File: src/rtl/alu_sequencer.sv
// alu_sequencer: multi-cycle control FSM for the register-file/ALU datapath.
// Accepts CR16-style instructions and direct register loads over valid/ready,
// steps FETCH/DECODE/EXEC/WB (or LOAD), and owns the processor status register.
module alu_sequencer (
  input  logic        i_clk,
  input  logic        i_reset,
  input  logic [15:0] i_instr,
  input  logic        i_instr_valid,
  output logic        o_instr_ready,
  input  logic        i_ld_valid,
  input  logic [3:0]  i_ld_addr,
  output logic        o_ld_ready,
  input  logic [4:0]  i_alu_flags,
  output logic [3:0]  o_raddr_a,
  output logic [3:0]  o_raddr_b,
  output logic [15:0] o_imm,
  output logic        o_imm_sel,
  output logic [3:0]  o_alu_op,
  output logic        o_cin,
  output logic        o_wb_sel,
  output logic [15:0] o_reg_en,
  output logic [4:0]  o_psr,
  output logic        o_busy,
  output logic        o_done
);

  typedef enum logic [2:0] {
    StFetch,
    StDecode,
    StExec,
    StWb,
    StLoad
  } state_e;

  localparam logic [3:0] OpAddi  = 4'b0101;
  localparam logic [3:0] OpAddci = 4'b0111;
  localparam logic [3:0] OpSubi  = 4'b1001;
  localparam logic [3:0] OpSubci = 4'b1010;
  localparam logic [3:0] OpCmp   = 4'b1011;
  localparam logic [3:0] OpMov   = 4'b1101;
  localparam logic [3:0] OpLui   = 4'b1111;

  state_e      r_state;
  state_e      w_state_next;
  logic [15:0] r_ir;
  logic [3:0]  r_ld_addr;
  logic [4:0]  r_psr;

  logic        w_instr_acc;
  logic        w_ld_acc;
  logic        w_psr_we;
  logic        w_rtype;
  logic        w_sext;
  logic [3:0]  w_alu_op;

  // State, instruction, load-address and PSR registers; reset overrides everything.
  always_ff @(posedge i_clk) begin
    if (i_reset) begin
      r_state   <= StFetch;
      r_ir      <= 16'h0000;
      r_ld_addr <= 4'h0;
      r_psr     <= 5'b00000;
    end else begin
      r_state <= w_state_next;
      if (w_instr_acc) r_ir <= i_instr;
      if (w_ld_acc) r_ld_addr <= i_ld_addr;
      if (w_psr_we) r_psr <= i_alu_flags;
    end
  end

  // Combinational decode of the latched instruction word.
  always_comb begin
    w_rtype   = (r_ir[15:12] == 4'b0000);
    w_alu_op  = w_rtype ? r_ir[7:4] : r_ir[15:12];
    w_sext    = (w_alu_op == OpAddi) || (w_alu_op == OpAddci) || (w_alu_op == OpSubi) ||
                (w_alu_op == OpSubci) || (w_alu_op == OpCmp);
    o_alu_op  = w_alu_op;
    o_raddr_a = r_ir[11:8];
    o_raddr_b = w_rtype ? r_ir[3:0] : 4'h0;
    o_imm_sel = ~w_rtype;
    if (w_rtype) begin
      o_imm = 16'h0000;
    end else if (w_sext) begin
      o_imm = {{8{r_ir[7]}}, r_ir[7:0]};
    end else begin
      o_imm = {8'h00, r_ir[7:0]};
    end
  end

  // Next-state logic and per-state datapath controls.
  always_comb begin
    w_state_next  = r_state;
    w_instr_acc   = 1'b0;
    w_ld_acc      = 1'b0;
    w_psr_we      = 1'b0;
    o_instr_ready = 1'b0;
    o_ld_ready    = 1'b0;
    o_wb_sel      = 1'b0;
    o_reg_en      = 16'h0000;
    o_done        = 1'b0;
    o_busy        = 1'b1;
    unique case (r_state)
      StFetch: begin
        o_busy        = 1'b0;
        o_ld_ready    = 1'b1;
        // Loads take priority; the instruction stays pending until a load-free FETCH.
        o_instr_ready = ~i_ld_valid;
        if (i_ld_valid) begin
          w_ld_acc     = 1'b1;
          w_state_next = StLoad;
        end else if (i_instr_valid) begin
          w_instr_acc  = 1'b1;
          w_state_next = StDecode;
        end
      end
      StDecode: begin
        w_state_next = StExec;
      end
      StExec: begin
        // MOV/MOVI and LUI leave the flags untouched.
        w_psr_we     = (w_alu_op != OpMov) && (w_alu_op != OpLui);
        w_state_next = StWb;
      end
      StWb: begin
        o_wb_sel     = 1'b1;
        o_done       = 1'b1;
        o_reg_en     = (w_alu_op == OpCmp) ? 16'h0000 : (16'h0001 << r_ir[11:8]);
        w_state_next = StFetch;
      end
      StLoad: begin
        o_done       = 1'b1;
        o_reg_en     = 16'h0001 << r_ld_addr;
        w_state_next = StFetch;
      end
      default: begin
        w_state_next = StFetch;
      end
    endcase
  end

  assign o_psr = r_psr;
  assign o_cin = r_psr[4];

endmodule

File: config.mk
export PLATFORM = ihp-sg13g2
export DESIGN_NAME = alu_sequencer
export DESIGN_NICKNAME = d
export VERILOG_FILES = /design/src/rtl/alu_sequencer.sv
export SDC_FILE = /design/constraint.sdc
export NUM_CORES = 1
export LEC_CHECK = 0
export BUFFER_PORTS_ARGS = -buffer_cell sg13g2_buf_4
export CAP_MARGIN = 20
export CORE_AREA = 25 25 113 116
export DETAILED_ROUTE_END_ITERATION = 10
export DIE_AREA = 0 0 138 141
export GPL_TIMING_DRIVEN = 0
export HOLD_SLACK_MARGIN = 0.03
export PLACE_DENSITY_LB_ADDON = 0.2
export SLEW_MARGIN = 20
export SYNTH_ARGS = -nofsm -noshare
export SYNTH_HDL_FRONTEND = slang
export SYNTH_SLANG_ARGS = --single-unit
export TNS_END_PERCENT = 30
File: constraint.sdc
create_clock -name i_clk -period 1.29 [get_ports i_clk]
set_clock_uncertainty 0.15 [all_clocks]
set_input_delay 0.0645 -clock i_clk [delete_from_list [all_inputs] [get_ports i_clk]]
set_output_delay 0.0645 -clock i_clk [all_outputs]
set_load 0.02 [all_outputs]
**After elaboration in Yosys (flattened, before gate mapping)**

Index checks and enable logic that the tools add are counted.

- Register bits: 28
- Latch bits: 0
- RAM bits: 0
- ROM bits: 0
- Output and inout bits: 56
- Memories kept: 0

- Add/subtract/negate cells: 0
- Multipliers: 0
- Div/mod/pow operators: 0
- Order comparisons: 0
- Equality and inequality tests: 12
- Shifts and indexed selects: 2
- Mux-type cells: 20
- Bitwise logic cells: 2
- Reduce and logical (&&, ||, !) cells: 8

Operators by type and width:

| kind | count |
|---|---|
| two-way mux 16 bit | 3 |
| case mux 16 bit (2 select lines) | 1 |
| << shifter 1 x 4 -> 16 bit, first input constant | 2 |
| equality test 4 bit, second input constant | 3 |
| two-way mux 1 bit | 11 |
| case mux 3 bit (3 select lines) | 1 |
| equality test 4 x 3 -> 1 bit, second input constant | 2 |
| two-way mux 4 bit | 2 |
| inequality test 4 bit, second input constant | 2 |
| equality test 3 x 2 -> 1 bit, second input constant | 2 |
| two-way mux 3 bit | 2 |
| zero test 4 bit | 1 |
| logical OR 1 bit | 4 |
| equality test 3 x 1 -> 1 bit, second input constant | 1 |
| equality test 3 bit, second input constant | 1 |
| zero test 3 bit | 1 |
| inequality test 3 bit, second input constant | 1 |
| NOT 1 bit | 2 |
| OR reduction 2 bit | 1 |
| logical AND 1 bit | 1 |

**Logic depth before layout (Yosys ltp)**

Gate-level depths: netlist of run 1.

- Depth in word-level cells: 9
- Gate-level depth with buffers: 8
- Depth with buffers taken out: 6

**Worst setup path after synthesis of run 1**

No wires, ideal clock.

- Path type: register -> output
- Start point: register r_ir[12]
- End point: output o_reg_en[0]
- Arrival: 1.163 ns
- Path slack: -0.088 ns
- Cell stages (with the launch flop): 9
- Path buffers: 2
- Cells stage by stage: dfrbpq_1 nor3_2 nor2b_2 inv_4 o21ai_1 and3_1 buf_8 buf_16 o21ai_1

- Cells in the longest elaborated chain, start to end: 5

Ends and longest elaborated chain:

| item | line | source |
|---|---|---|
| start, declared | 45 | `logic [15:0] r_ir;` |
| start signal, assigned | 65 | `if (w_instr_acc) r_ir <= i_instr;` |
| zero test 4 bit | 73 | `w_rtype = (r_ir[15:12] == 4'b0000);` |
| two-way mux 4 bit * | 74 | `w_alu_op = w_rtype ? r_ir[7:4] : r_ir[15:12];` |
| equality test 4 bit * | 127 | `o_reg_en = (w_alu_op == OpCmp) ? 16'h0000 : (16'h0001 << r_ir[11:8]);` |
| two-way mux 16 bit * | 127 |  |
| case mux 16 bit (2 select lines) * | 102 | `unique case (r_state)` |
| end, declared | 21 | `output logic [15:0] o_reg_en,` |

Every way passes the cells marked *; elsewhere a longest branch is shown, timed or not.

**Worst setup path in the final report of run 1**

- Start point: register r_ir[14]
- End point: output o_reg_en[14]

Same word-level chain as after synthesis.

==> results of run 1 <==
placed cells by master (no fill, tap or decap), drive strengths merged:
cell         Yosys  routed
buf             24     149
nand2           50      50
dlygate4sd3      0      28
tiehi            1      28
dfrbpq          28      28
nor2b           21      21
a21oi           21      21
nand3           19      19
o21ai           17      17
and2            14      14
nor2            11      11
inv              7       7
a21o             6       6
nand4            5       5
mux2             5       5
nor4             3       3
or2              3       3
nor3             3       3
and3             2       2
nand2b           1       1
and4             1       1
or3              1       1
a22oi            1       1
nand3b           1       1
xnor2            1       1
worst min-delay path: stages, from the launching register on:
cell and delay [ps]:
sg13g2_dfrbpq_1 190, sg13g2_nand2_1 40, sg13g2_a21oi_1 50
flip-flops by register name, summed over array words and instances, names as in the netlist:
signal     cells
r_ir          16
r_ld_addr      4
o_psr          5
r_state        3
metal layers:
layer / vias up / wire length, µm
Metal5: - / 31
Metal4: 5 / 352
Metal3: 59 / 4014
Metal2: 983 / 6097
Metal1: 1171 / -
repair_timing:
action,in CTS,in global routing
resized for setup,30,22
endpoints found under the setup margin,49,62
setup buffers,26,1
pin swaps,15,13
hold buffers,28,0
hold endpoints to repair,27,0
metrics by stage:
stage / setup WS [ps] / utilization [%]
floorplan: -32.82 / -
global placement: -247.2 / 63.04
detailed placement: -381.4 / 64.38
CTS: -319.8 / 76.42
global route: -475.4 / 78.31
finish: -365.9 / 78.31
cell families after synthesis:
group | Yosys count
flip-flops | 28
other | 1
AND/OR/NAND/NOR | 135
AO/OA/AOI/OAI | 45
buffers and inverters | 31
XOR/XNOR | 1
multiplexers | 5
synth_stat cells, types with 2 or more instances:
cell type	instances	area [µm²]
sg13g2_nor3_2	2	32.66
sg13g2_nand3_1	19	172.4
sg13g2_buf_1	18	130.6
sg13g2_nor2b_1	20	181.4
sg13g2_buf_2	4	36.29
sg13g2_a21o_1	6	76.20
sg13g2_nand2_1	50	362.9
sg13g2_and2_1	14	127.0
sg13g2_a21oi_1	20	181.4
sg13g2_mux2_1	5	90.72
sg13g2_inv_1	6	32.66
sg13g2_nor4_1	3	32.66
sg13g2_dfrbpq_1	28	1372
sg13g2_nor2_1	11	79.83
sg13g2_and3_1	2	25.40
sg13g2_nand4_1	5	54.43
sg13g2_or2_1	3	27.22
sg13g2_o21ai_1	17	154.2
worst paths after layout:
kind                              startpoint      endpoint  slack (ps)
worst max register to register      r_ir[14]      o_psr[0]         -20
worst min-delay path            r_ld_addr[0]  r_ld_addr[0]         160
worst max-delay path                r_ir[14]  o_reg_en[14]        -370
worst min register to register  r_ld_addr[0]  r_ld_addr[0]         160
area by class of cell:
class	count	share of cell area, %
Sequential cell	28	23.22
Inverter	7	0.7627
Timing Repair Buffer	145	35.72
Multi-Input combinational cell	186	29.32
Clock buffer	8	1.586
Buffer	24	5.979
Tie cell	28	3.417
power breakdown:
part           switching (mW)  internal, mW  total [mW]
registers              0.0290          1.23        1.26
logic                   0.245         0.299       0.545
clock network           0.198         0.170       0.368
total                   0.472          1.70        2.17
==> reports/metrics.json, run 1 <==
{
  "gr-usage-all-layers": {"value": 7.239, "unit": "%"},
  "dieWidth": {"value": 138, "unit": "µm"},
  "total_clock_buffers_created_by_cts": {"value": 5},
  "grt_busiest_layer": {"value": "Metal2"},
  "first_iter_violations": {"value": 161},
  "ys.warnings.count": {"value": 1},
  "worst_margin_pin_slew": {"value": 390.9, "unit": "ps"},
  "fp.dieArea": {"value": 19460, "unit": "µm²"},
  "seq_area": {"value": 1381, "unit": "µm²"},
  "critPathBufInv": {"value": 6},
  "ys_seq_area_share": {"value": 40.73, "unit": "%"},
  "layout_worst_path_cycle_share": {"value": 128.4, "unit": "%"},
  "post_synthesis_compound_gate_area_fraction": {"value": 12.98, "unit": "%"},
  "slew_headroom": {"value": 84.41, "unit": "%"},
  "p_total": {"value": 2.175, "unit": "mW"},
  "grt_first_pass_wirelength": {"value": 15.95, "unit": "mm"},
  "run_status": {"value": "complete, but fails checks"},
  "synth.avg_cell_area": {"value": 13.69, "unit": "µm²"},
  "via_count": {"value": 2218},
  "port_buffers": {"value": 84},
  "whs": {"value": 162.5, "unit": "ps"},
  "final_estimated_routing_congestion_in_global_placement": {"value": 0.5190},
  "fp.coreArea": {"value": 7595, "unit": "µm²"},
  "first_global_vias": {"value": 2298},
  "number_of_antenna_violations_at_the_first_check_in_global_routing": {"value": 0},
  "fanout_violations": {"value": 0},
  "cpMaxStageDelayCell": {"value": "sg13g2_dfrbpq_2"},
  "synth-simple-area-share": {"value": 34.64, "unit": "%"},
  "tritoncts": {"value": "built"},
  "yosys.area_share.xor_xnor": {"value": 0.4310, "unit": "%"},
  "synth.mux.area_fraction": {"value": 2.694, "unit": "%"},
  "number_of_tap_cells_added_at_floorplan": {"value": 0},
  "path_depth": {"value": 11},
  "timing.final.max_slew_violations": {"value": 0},
  "cellLeakagePower": {"value": 169.7, "unit": "nW"},
  "n_antenna_cell": {"value": 0},
  "antenna_left": {"value": 0},
  "htree_levels": {"value": 2},
  "post_synth_instance_area": {"value": 3368, "unit": "µm²"},
  "max_cap_viol_count": {"value": 0},
  "drt-vias-per-instance": {"value": 5.207},
  "critical_path.cell_chain": {"value": "nor3_2 -> nor2b_2 -> inv_4 -> o21ai_1 -> buf_1 -> and3_1 -> buf_8 -> buf_16 -> buf_16 -> o21ai_1 -> buf_4"},
  "failing_checks": {"value": "setup timing"},
  "placementRows": {"value": 23},
  "crit_path_max_fanout": {"value": 8},
  "post-route-drc-count": {"value": 0},
  "use_metal2": {"value": 20.03, "unit": "%"},
  "grt_max_degree": {"value": 9},
  "boundary_pins": {"value": 85},
  "ys_dominant_reg_cell": {"value": "sg13g2_dfrbpq_1"},
  "drt_wl_total": {"value": 10.50, "unit": "mm"},
  "timing.critical_path.from_type": {"value": "register"},
  "dpl.hpwl": {"value": 7.503, "unit": "mm"},
  "timing.final.setup_violations": {"value": 45},
  "multi_input_comb_area": {"value": 1744, "unit": "µm²"},
  "worst_r2r_path_depth": {"value": 7},
  "max_stage_delay": {"value": 200, "unit": "ps"},
  "worst-setup-path-type": {"value": "reg2out"},
  "initial_utilization": {"value": 44.34, "unit": "%"},
  "fmaxAchievable": {"value": 603.9, "unit": "MHz"},
  "globalRouteOverflowTotal": {"value": 0},
  "finalHoldViolations": {"value": 0},
  "end_kind": {"value": "primary output"},
  "place_inst": {"value": 371},
  "netlist-cell-type-count": {"value": 31},
  "n_fill_cell": {"value": 306},
  "post_route_cells_drive_above_1_share": {"value": 30.28, "unit": "%"},
  "cp_data_required_time": {"value": 1080, "unit": "ps"},
  "detailedRoute.firstPassIterationCount": {"value": 4},
  "place_area": {"value": 4890, "unit": "µm²"},
  "instance_count_along_the_most_critical_hold_path": {"value": 2},
  "totalNegativeSetupSlack": {"value": -6781, "unit": "ps"},
  "clock_latency": {"value": 200, "unit": "ps"},
  "synth_comb_area_leader": {"value": "simple AND/OR/NAND/NOR gates"},
  "instances_no_fill": {"value": 426},
  "area_growth_syn_to_layout": {"value": 76.62, "unit": "%"},
  "global_route.usage.metal3": {"value": 10.16, "unit": "%"},
  "hold_class": {"value": "reg2reg"},
  "clk_pin_slew_worst_paths": {"value": 50, "unit": "ps"},
  "layout_setup_ws": {"value": -365.9, "unit": "ps"},
  "worst-endpoint-arrival": {"value": 1440, "unit": "ps"},
  "synth-seq-cells": {"value": 28},
  "worst_ir_drop_vdd": {"value": 7.327, "unit": "mV"},
  "clock_tree.buffer_depth": {"value": 2},
  "rsz_0062_raised_after_global_routing": {"value": "yes"},
  "layout.nets": {"value": 454},
  "die_span_y": {"value": 141, "unit": "µm"},
  "path_delay_family": {"value": "buffers and inverters"},
  "fin_area": {"value": 5948, "unit": "µm²"},
  "use_metal4": {"value": 0, "unit": "%"},
  "clock_sinks": {"value": 28},
  "p_per_area": {"value": 365.7, "unit": "nW/µm²"},
  "clock_tree.root_cell": {"value": "sg13g2_buf_4"},
  "clock_period_minus_worst_slack": {"value": 1656, "unit": "ps"},
  "synth_cells": {"value": 246},
  "routedWlPerCell": {"value": 24.64, "unit": "µm"}
}
Note: power is estimated with default switching activity, not from simulation.
==> run 2, diff against run 1 <==
MAX_ROUTING_LAYER = Metal4   (was unset)
==> run 2 against run 1 <==
  * The flow still finishes with violations (setup timing)
  * Global-route usage rose by 2.8 points
  * Sequential cell count did not move
  * Wire length rose by 0.10%
  * Final cell count did not move
  * Sequential share of layout area barely moved
  * Register-to-register slack barely moved
  * First-iteration DRC count rose by 5.0%
  * Clock-buffer cell count did not move
  * Worst hold slack got worse by 3.1 ps
  * Combinational power barely moved
  * Fmax fell by 0.26%
  * Utilization fell by 0.12 points
==> reports/metrics.json, run 2 (synthesis gave the netlist of run 1 again) <==
{
  "run_status": {"value": "complete, but fails checks"},
  "failing_checks": {"value": "setup timing"},
  "clock_tree.root_cell": {"value": "sg13g2_buf_4"},
  "via_count": {"value": 2210, "change": "-0.36%"},
  "tritoncts": {"value": "built"},
  "worst_r2r_path_depth": {"value": 7, "change": "unchanged"},
  "finalHoldViolations": {"value": 0, "change": "unchanged"},
  "total_clock_buffers_created_by_cts": {"value": 5, "change": "unchanged"},
  "cellLeakagePower": {"value": 169.5, "unit": "nW", "change": "-0.11%"},
  "largest_register_ffs": {"value": 16, "change": "unchanged"},
  "p_seq_share": {"value": 58.0, "unit": "%", "change": "about the same"},
  "worst_ir_drop_vdd": {"value": 6.948, "unit": "mV", "change": "-5.2%"},
  "layout_worst_path_cycle_share": {"value": 128.7, "unit": "%", "change": "+0.34 points"},
  "crit_path_max_fanout": {"value": 8, "change": "unchanged"},
  "area_growth_syn_to_layout": {"value": 76.35, "unit": "%"},
  "fanout_violations": {"value": 0, "change": "unchanged"},
  "fmaxAchievable": {"value": 602.3, "unit": "MHz", "change": "-0.26%"},
  "worst-endpoint-arrival": {"value": 1450, "unit": "ps", "change": "about the same"},
  "critical_path.cell_chain": {"value": "nor3_2 -> nor2b_2 -> inv_4 -> o21ai_1 -> buf_1 -> and3_1 -> buf_8 -> buf_16 -> buf_16 -> o21ai_1 -> buf_4"},
  "timing.final.setup_violations": {"value": 45, "change": "unchanged"},
  "htree_levels": {"value": 2, "change": "unchanged"},
  "hold_class": {"value": "reg2reg"},
  "die_span_y": {"value": 141, "unit": "µm", "change": "unchanged"},
  "first_global_vias": {"value": 2316, "change": "+0.78%"},
  "clock_period_minus_worst_slack": {"value": 1660, "unit": "ps", "change": "+4.354 ps"},
  "boundary_pins": {"value": 85, "change": "unchanged"},
  "max_cap_viol_count": {"value": 0, "change": "unchanged"},
  "fp.dieArea": {"value": 19460, "unit": "µm²", "change": "unchanged"},
  "post_route_cells_drive_above_1_share": {"value": 29.81, "unit": "%", "change": "-0.47 points"},
  "power_switching": {"value": 0.4730, "unit": "mW", "change": "+0.13%"},
  "highest_count_cells_in_the_layout_ignoring_fill_and_taps": {"value": "sg13g2_buf_4 (87), sg13g2_nand2_1 (47), sg13g2_buf_1 (39)"},
  "rsz_0062_raised_after_global_routing": {"value": "yes"},
  "gr-usage-all-layers": {"value": 10.08, "unit": "%", "change": "+2.8 points"},
  "worst_margin_pin_slew": {"value": 416.0, "unit": "ps", "change": "+25.10 ps"},
  "fp.coreArea": {"value": 7595, "unit": "µm²", "change": "unchanged"},
  "metal2Wirelength": {"value": 6.333, "unit": "mm", "change": "+3.9%"},
  "cp_data_required_time": {"value": 1080, "unit": "ps", "change": "about the same"},
  "clock_sinks": {"value": 28, "change": "unchanged"},
  "number_of_tap_cells_added_at_floorplan": {"value": 0, "change": "unchanged"},
  "startpoint_of_the_worst_register_to_register_path": {"value": "r_ir[14]"},
  "p_comb_share": {"value": 25.1, "unit": "%", "change": "about the same"},
  "clkPwrFrac": {"value": 16.9, "unit": "%", "change": "about the same"},
  "most_common_cell_after_layout_fill_and_taps_aside": {"value": "sg13g2_buf_4"},
  "grt_first_pass_wirelength": {"value": 16.02, "unit": "mm", "change": "+0.45%"},
  "first_iter_violations": {"value": 169, "change": "+5.0%"},
  "antenna_left": {"value": 0, "change": "unchanged"},
  "internal_power": {"value": 1.702, "unit": "mW", "change": "about the same"},
  "n_fill_cell": {"value": 309, "change": "+0.98%"},
  "globalRouteOverflowTotal": {"value": 0, "change": "unchanged"},
  "dieWidth": {"value": 138, "unit": "µm", "change": "unchanged"},
  "metal3_length": {"value": 4.049, "unit": "mm", "change": "+0.87%"},
  "routedWlPerCell": {"value": 24.66, "unit": "µm", "change": "+0.10%"},
  "drt-vias-per-instance": {"value": 5.188, "change": "-0.36%"},
  "largest_register": {"value": "r_ir"},
  "p_per_area": {"value": 366.3, "unit": "nW/µm²", "change": "+0.16%"},
  "n_antenna_cell": {"value": 0, "change": "unchanged"},
  "rr_endpoint": {"value": "o_psr[1]"},
  "layout_setup_ws": {"value": -370.2, "unit": "ps", "change": "-4.354 ps"},
  "totalNegativeSetupSlack": {"value": -6921, "unit": "ps", "change": "-140.3 ps"},
  "initial_utilization": {"value": 44.34, "unit": "%", "change": "unchanged"},
  "detailroute.wirelength.metal4": {"value": 123, "unit": "µm", "change": "-65%"},
  "layout.core_utilization": {"value": 78.19, "unit": "%", "change": "-0.12 points"},
  "final_estimated_routing_congestion_in_global_placement": {"value": 0.6458, "change": "+24%"},
  "timing.critical_path.from_type": {"value": "register"},
  "max_stage_delay": {"value": 200, "unit": "ps", "change": "about the same"},
  "pre_cts_ws": {"value": -381.4, "unit": "ps", "change": "unchanged"},
  "timing.final.max_slew_violations": {"value": 0, "change": "unchanged"},
  "reg2reg_setup_slack": {"value": -20, "unit": "ps", "change": "about the same"},
  "post-route-drc-count": {"value": 0, "change": "unchanged"},
  "slew_headroom": {"value": 83.41, "unit": "%", "change": "-1.0 points"},
  "layout.nets": {"value": 454, "change": "unchanged"},
  "end_kind": {"value": "primary output"},
  "hold_start": {"value": "r_ld_addr[0]"},
  "instance_count_along_the_most_critical_hold_path": {"value": 2, "change": "unchanged"},
  "number_of_antenna_violations_at_the_first_check_in_global_routing": {"value": 0, "change": "unchanged"},
  "clock_tree.buffer_depth": {"value": 2, "change": "unchanged"},
  "worst-setup-path-type": {"value": "reg2out"},
  "netSwitchingFraction": {"value": 21.74, "unit": "%", "change": "+0.025 points"},
  "placementRows": {"value": 23, "change": "unchanged"},
  "drt_wl_total": {"value": 10.51, "unit": "mm", "change": "+0.10%"},
  "port_buffers": {"value": 84, "change": "unchanged"},
  "clock_latency": {"value": 200, "unit": "ps", "change": "about the same"},
  "grt_max_degree": {"value": 9, "change": "unchanged"},
  "dpl.hpwl": {"value": 7.503, "unit": "mm", "change": "unchanged"},
  "hold_path_end": {"value": "r_ld_addr[0]"},
  "cpMaxStageDelayCell": {"value": "sg13g2_dfrbpq_2"},
  "detailedRoute.firstPassIterationCount": {"value": 4, "change": "unchanged"},
  "clk_pin_slew_worst_paths": {"value": 50, "unit": "ps", "change": "about the same"}
}
==> run 2: layout make-up <==
type                            count  area, µm²  area share [%]
Inverter                            7      45.36          0.7638
Clock buffer                        8      94.35           1.589
Multi-Input combinational cell    186       1735           29.21
Tie cell                           28      203.2           3.422
Buffer                             24      355.6           5.988
Timing Repair Buffer              145       2125           35.78
Sequential cell                    28       1381           23.25
==> run 2: worst max-delay path: cells and delay by family, from the launching register on <==
family | cells | cell delay (ps)
simple gates | 3 | 430
flops | 1 | 200
buf+inv | 6 | 430
compound gates | 2 | 170
==> run 2: power groups by stage <==
stage | combinational, mW | clock, mW | sequential [mW]
5_1_grt | 0.586 | 0.411 | 1.26
2_1_floorplan | 0.193 | 0 | 1.28
3_5_place_dp | 0.382 | 0 | 1.28
6_report | 0.546 | 0.367 | 1.26
3_3_place_gp | 0.358 | 0 | 1.28
4_1_cts | 0.500 | 0.374 | 1.26
==> run 2: timing repair <==
action | CTS | global route
setup buffers | 26 | 1
gates resized for setup | 30 | 20
endpoints found under the hold margin | 27 | 0
endpoints found under the setup margin | 49 | 62
pin swaps | 15 | 13
hold buffers | 28 | 0
==> run 2: routing by layer <==
layer,global-route usage [%],part of all wire (%),up-vias
Metal1,-,-,1168
Metal2,20.15,60,1005
Metal5,-,0,-
Metal3,10.09,39,37
Metal4,0,1.2,0
==> run 2: worst max path at each step <==
| stage | cells past startpoint | slack (ps) | startpoint | to |
|---|---|---|---|---|
| floorplan | 8 | -30 | r_ir[14] | o_reg_en[0] |
| global placement | 9 | -250 | r_ir[14] | o_reg_en[4] |
| detailed placement | 10 | -380 | r_ir[14] | o_reg_en[4] |
| CTS | 10 | -320 | r_ir[12] | o_reg_en[4] |
| global route | 11 | -480 | r_ir[14] | o_reg_en[0] |
| finish | 11 | -370 | r_ir[14] | o_reg_en[4] |
==> run 2: per-stage QoR <==
step	cell area, µm²	hold slack (ps)	instances	total power, mW
floorplan	3569	20.26	273	1.470
global placement	4788	83.85	357	1.641
detailed placement	4890	86.99	371	1.662
CTS	5804	163.4	433	2.134
global route	5939	183.3	426	2.261
finish	5939	159.3	426	2.175
==> run 3, diff against run 2 <==
CORE_AREA = 25 25 109 112   (was 25 25 113 116)
DIE_AREA = 0 0 134 137   (was 0 0 138 141)
clock period = 1.82 ns   (was 1.29 ns; I/O delays follow)
==> run 3 against run 2 <==
  * The flow now finishes without violations
  * Utilization is 2.8 points higher
  * Sequential power is 29% lower
  * Largest power group unchanged
  * Critical path type unchanged
  * Critical endpoint is now o_reg_en[2]
  * Largest cell class unchanged
  * Via count is 0.36% lower
==> reports/metrics.json, run 3 (synthesis gave the netlist of run 1 again) <==
{
  "largest_register": {"value": "r_ir"},
  "first_global_vias": {"value": 2133, "change": "-7.9%"},
  "fp.dieArea": {"value": 18360, "unit": "µm²", "change": "-5.7%"},
  "finalHoldViolations": {"value": 0, "change": "unchanged"},
  "grt_first_pass_wirelength": {"value": 14.64, "unit": "mm", "change": "-8.6%"},
  "first_iter_violations": {"value": 140, "change": "-17%"},
  "fmaxAchievable": {"value": 564.3, "unit": "MHz"},
  "area_growth_syn_to_layout": {"value": 67.08, "unit": "%"},
  "largest_register_ffs": {"value": 16, "change": "unchanged"},
  "layout.nets": {"value": 452, "change": "-0.44%"},
  "place_area": {"value": 4884, "unit": "µm²", "change": "-0.11%"},
  "fp.coreArea": {"value": 6946, "unit": "µm²", "change": "-8.6%"},
  "routedWlPerCell": {"value": 23.37, "unit": "µm", "change": "-5.2%"},
  "layout_worst_path_cycle_share": {"value": 97.37, "unit": "%"},
  "dieWidth": {"value": 134, "unit": "µm", "change": "-2.9%"},
  "metal3_length": {"value": 3.884, "unit": "mm", "change": "-4.1%"},
  "clk_pin_slew_worst_paths": {"value": 50, "unit": "ps", "change": "about the same"},
  "post_route_cells_drive_above_1_share": {"value": 26.13, "unit": "%", "change": "-3.7 points"},
  "timing.critical_path.from_type": {"value": "register"},
  "cellLeakagePower": {"value": 139.4, "unit": "nW", "change": "-18%"},
  "post-route-drc-count": {"value": 0, "change": "unchanged"},
  "clock_tree.root_cell": {"value": "sg13g2_buf_4"},
  "die_span_y": {"value": 137, "unit": "µm", "change": "-2.8%"},
  "number_of_antenna_violations_at_the_first_check_in_global_routing": {"value": 0, "change": "unchanged"},
  "gr-usage-all-layers": {"value": 9.978, "unit": "%", "change": "-0.10 points"},
  "run_status": {"value": "finished, final reports clean"},
  "reg2reg_setup_slack": {"value": 140, "unit": "ps", "change": "+160 ps"},
  "highest_count_cells_in_the_layout_ignoring_fill_and_taps": {"value": "sg13g2_buf_4 (90), sg13g2_nand2_1 (50), sg13g2_buf_1 (39)"},
  "clock_sinks": {"value": 28, "change": "unchanged"},
  "crit_path_max_fanout": {"value": 8, "change": "unchanged"},
  "worst_ir_drop_vdd": {"value": 2.355, "unit": "mV", "change": "-66%"},
  "cp_data_required_time": {"value": 1580, "unit": "ps", "change": "+500 ps"},
  "globalRouteOverflowTotal": {"value": 0, "change": "unchanged"},
  "worst-endpoint-arrival": {"value": 1530, "unit": "ps", "change": "+80 ps"},
  "p_per_area": {"value": 260.6, "unit": "nW/µm²", "change": "-29%"},
  "max_cap_viol_count": {"value": 0, "change": "unchanged"},
  "dpl.hpwl": {"value": 7.204, "unit": "mm", "change": "-4.0%"},
  "placementRows": {"value": 22, "change": "-4.3%"},
  "htree_levels": {"value": 2, "change": "unchanged"},
  "detailedRoute.firstPassIterationCount": {"value": 4, "change": "unchanged"},
  "initial_utilization": {"value": 48.48, "unit": "%", "change": "+4.1 points"},
  "total_clock_buffers_created_by_cts": {"value": 5, "change": "unchanged"},
  "tritoncts": {"value": "built"},
  "via_count": {"value": 2202, "change": "-0.36%"},
  "n_fill_cell": {"value": 272, "change": "-12%"},
  "detailroute.wirelength.metal4": {"value": 492, "unit": "µm", "change": "+300%"},
  "clock_period_minus_worst_slack": {"value": 1772, "unit": "ps"},
  "fin_area": {"value": 5626, "unit": "µm²", "change": "-5.3%"},
  "timing.final.max_slew_violations": {"value": 0, "change": "unchanged"},
  "clock_tree.buffer_depth": {"value": 2, "change": "unchanged"},
  "antenna_left": {"value": 0, "change": "unchanged"},
  "most_common_cell_after_layout_fill_and_taps_aside": {"value": "sg13g2_buf_4"},
  "drt_wl_total": {"value": 9.838, "unit": "mm", "change": "-6.4%"},
  "clock_latency": {"value": 200, "unit": "ps", "change": "about the same"},
  "timing.final.setup_violations": {"value": 0, "change": "-100%"},
  "metal2Wirelength": {"value": 5.461, "unit": "mm", "change": "-14%"},
  "end_kind": {"value": "primary output"},
  "final_estimated_routing_congestion_in_global_placement": {"value": 0.6846, "change": "+6.0%"},
  "hold_class": {"value": "reg2reg"},
  "port_buffers": {"value": 84, "change": "unchanged"},
  "number_of_tap_cells_added_at_floorplan": {"value": 0, "change": "unchanged"},
  "worst_margin_pin_slew": {"value": 381.8, "unit": "ps", "change": "-34.25 ps"},
  "worst-setup-path-type": {"value": "reg2out"},
  "drt-vias-per-instance": {"value": 5.230, "change": "+0.82%"},
  "slew_headroom": {"value": 84.77, "unit": "%", "change": "+1.4 points"},
  "boundary_pins": {"value": 85, "change": "unchanged"},
  "p_total": {"value": 1.466, "unit": "mW", "change": "-33%"},
  "n_antenna_cell": {"value": 0, "change": "unchanged"},
  "fanout_violations": {"value": 0, "change": "unchanged"},
  "grt_max_degree": {"value": 9, "change": "unchanged"}
}
## run 3: worst paths after layout
| kind | start | end | cells past startpoint |
|---|---|---|---|
| worst max register to register | r_ir[14] | o_psr[2] | 12 |
| worst min register to register | r_ir[2] | r_ir[2] | 2 |
| worst max-delay path | r_ir[14] | o_reg_en[2] | 11 |
| worst min-delay path | r_ir[2] | r_ir[2] | 2 |
## run 3: critical path: stages, from the launching register on
cell             delay, ps
sg13g2_dfrbpq_2        210
sg13g2_nor3_2          120
sg13g2_nor2b_2         180
sg13g2_inv_4            50
sg13g2_buf_8            80
sg13g2_o21ai_1         120
sg13g2_and3_1          170
sg13g2_buf_8            90
sg13g2_buf_16           60
sg13g2_buf_8            70
sg13g2_o21ai_1          80
sg13g2_buf_4           100
## run 3: power by group
group | internal [mW] | total [mW] | switching [mW]
Clock | 0.102 | 0.234 | 0.132
Sequential | 0.874 | 0.894 | 0.0200
Combinational | 0.177 | 0.338 | 0.161
## run 3: metrics by stage
stage | util [%] | TNS, ps | cells | setup slack (ps) | hold slack [ps]
finish | 81.01 | 0 | 421 | 47.95 | 165.1
global route | 81.01 | -335.3 | 421 | -36.50 | 185.7
CTS | 80.15 | 0 | 418 | 3.374 | 165.0
detailed placement | 70.32 | -618.9 | 371 | -84.80 | 110.7
global placement | 68.86 | 0 | 357 | 208.1 | 112.3
floorplan | - | 0 | 273 | 415.7 | 46.76
## run 3: layer usage
layer	track usage, %	up-vias	part of all wire, %
Metal5	-	-	0
Metal4	0.1464	0	5.0
Metal3	9.897	64	39
Metal2	19.91	974	56
Metal1	-	1164	-
## run 3: timing repair
item / CTS / global route
setup endpoints to repair: 16 / 15
endpoints found under the hold margin: 27 / 0
cloned: 0 / 0
pin swaps: 2 / 6
gates resized for setup: 6 / 9
setup buffers: 10 / 6
hold buffers: 32 / 0
## run 3: layout make-up
type	instances	area (µm²)	area share, %
Buffer	24	235.9	4.192
Clock buffer	5	72.58	1.290
Inverter	7	43.55	0.7739
Multi-Input combinational cell	186	1709	30.38
Sequential cell	28	1379	24.51
Tie cell	28	203.2	3.612
Timing Repair Buffer	143	1983	35.25
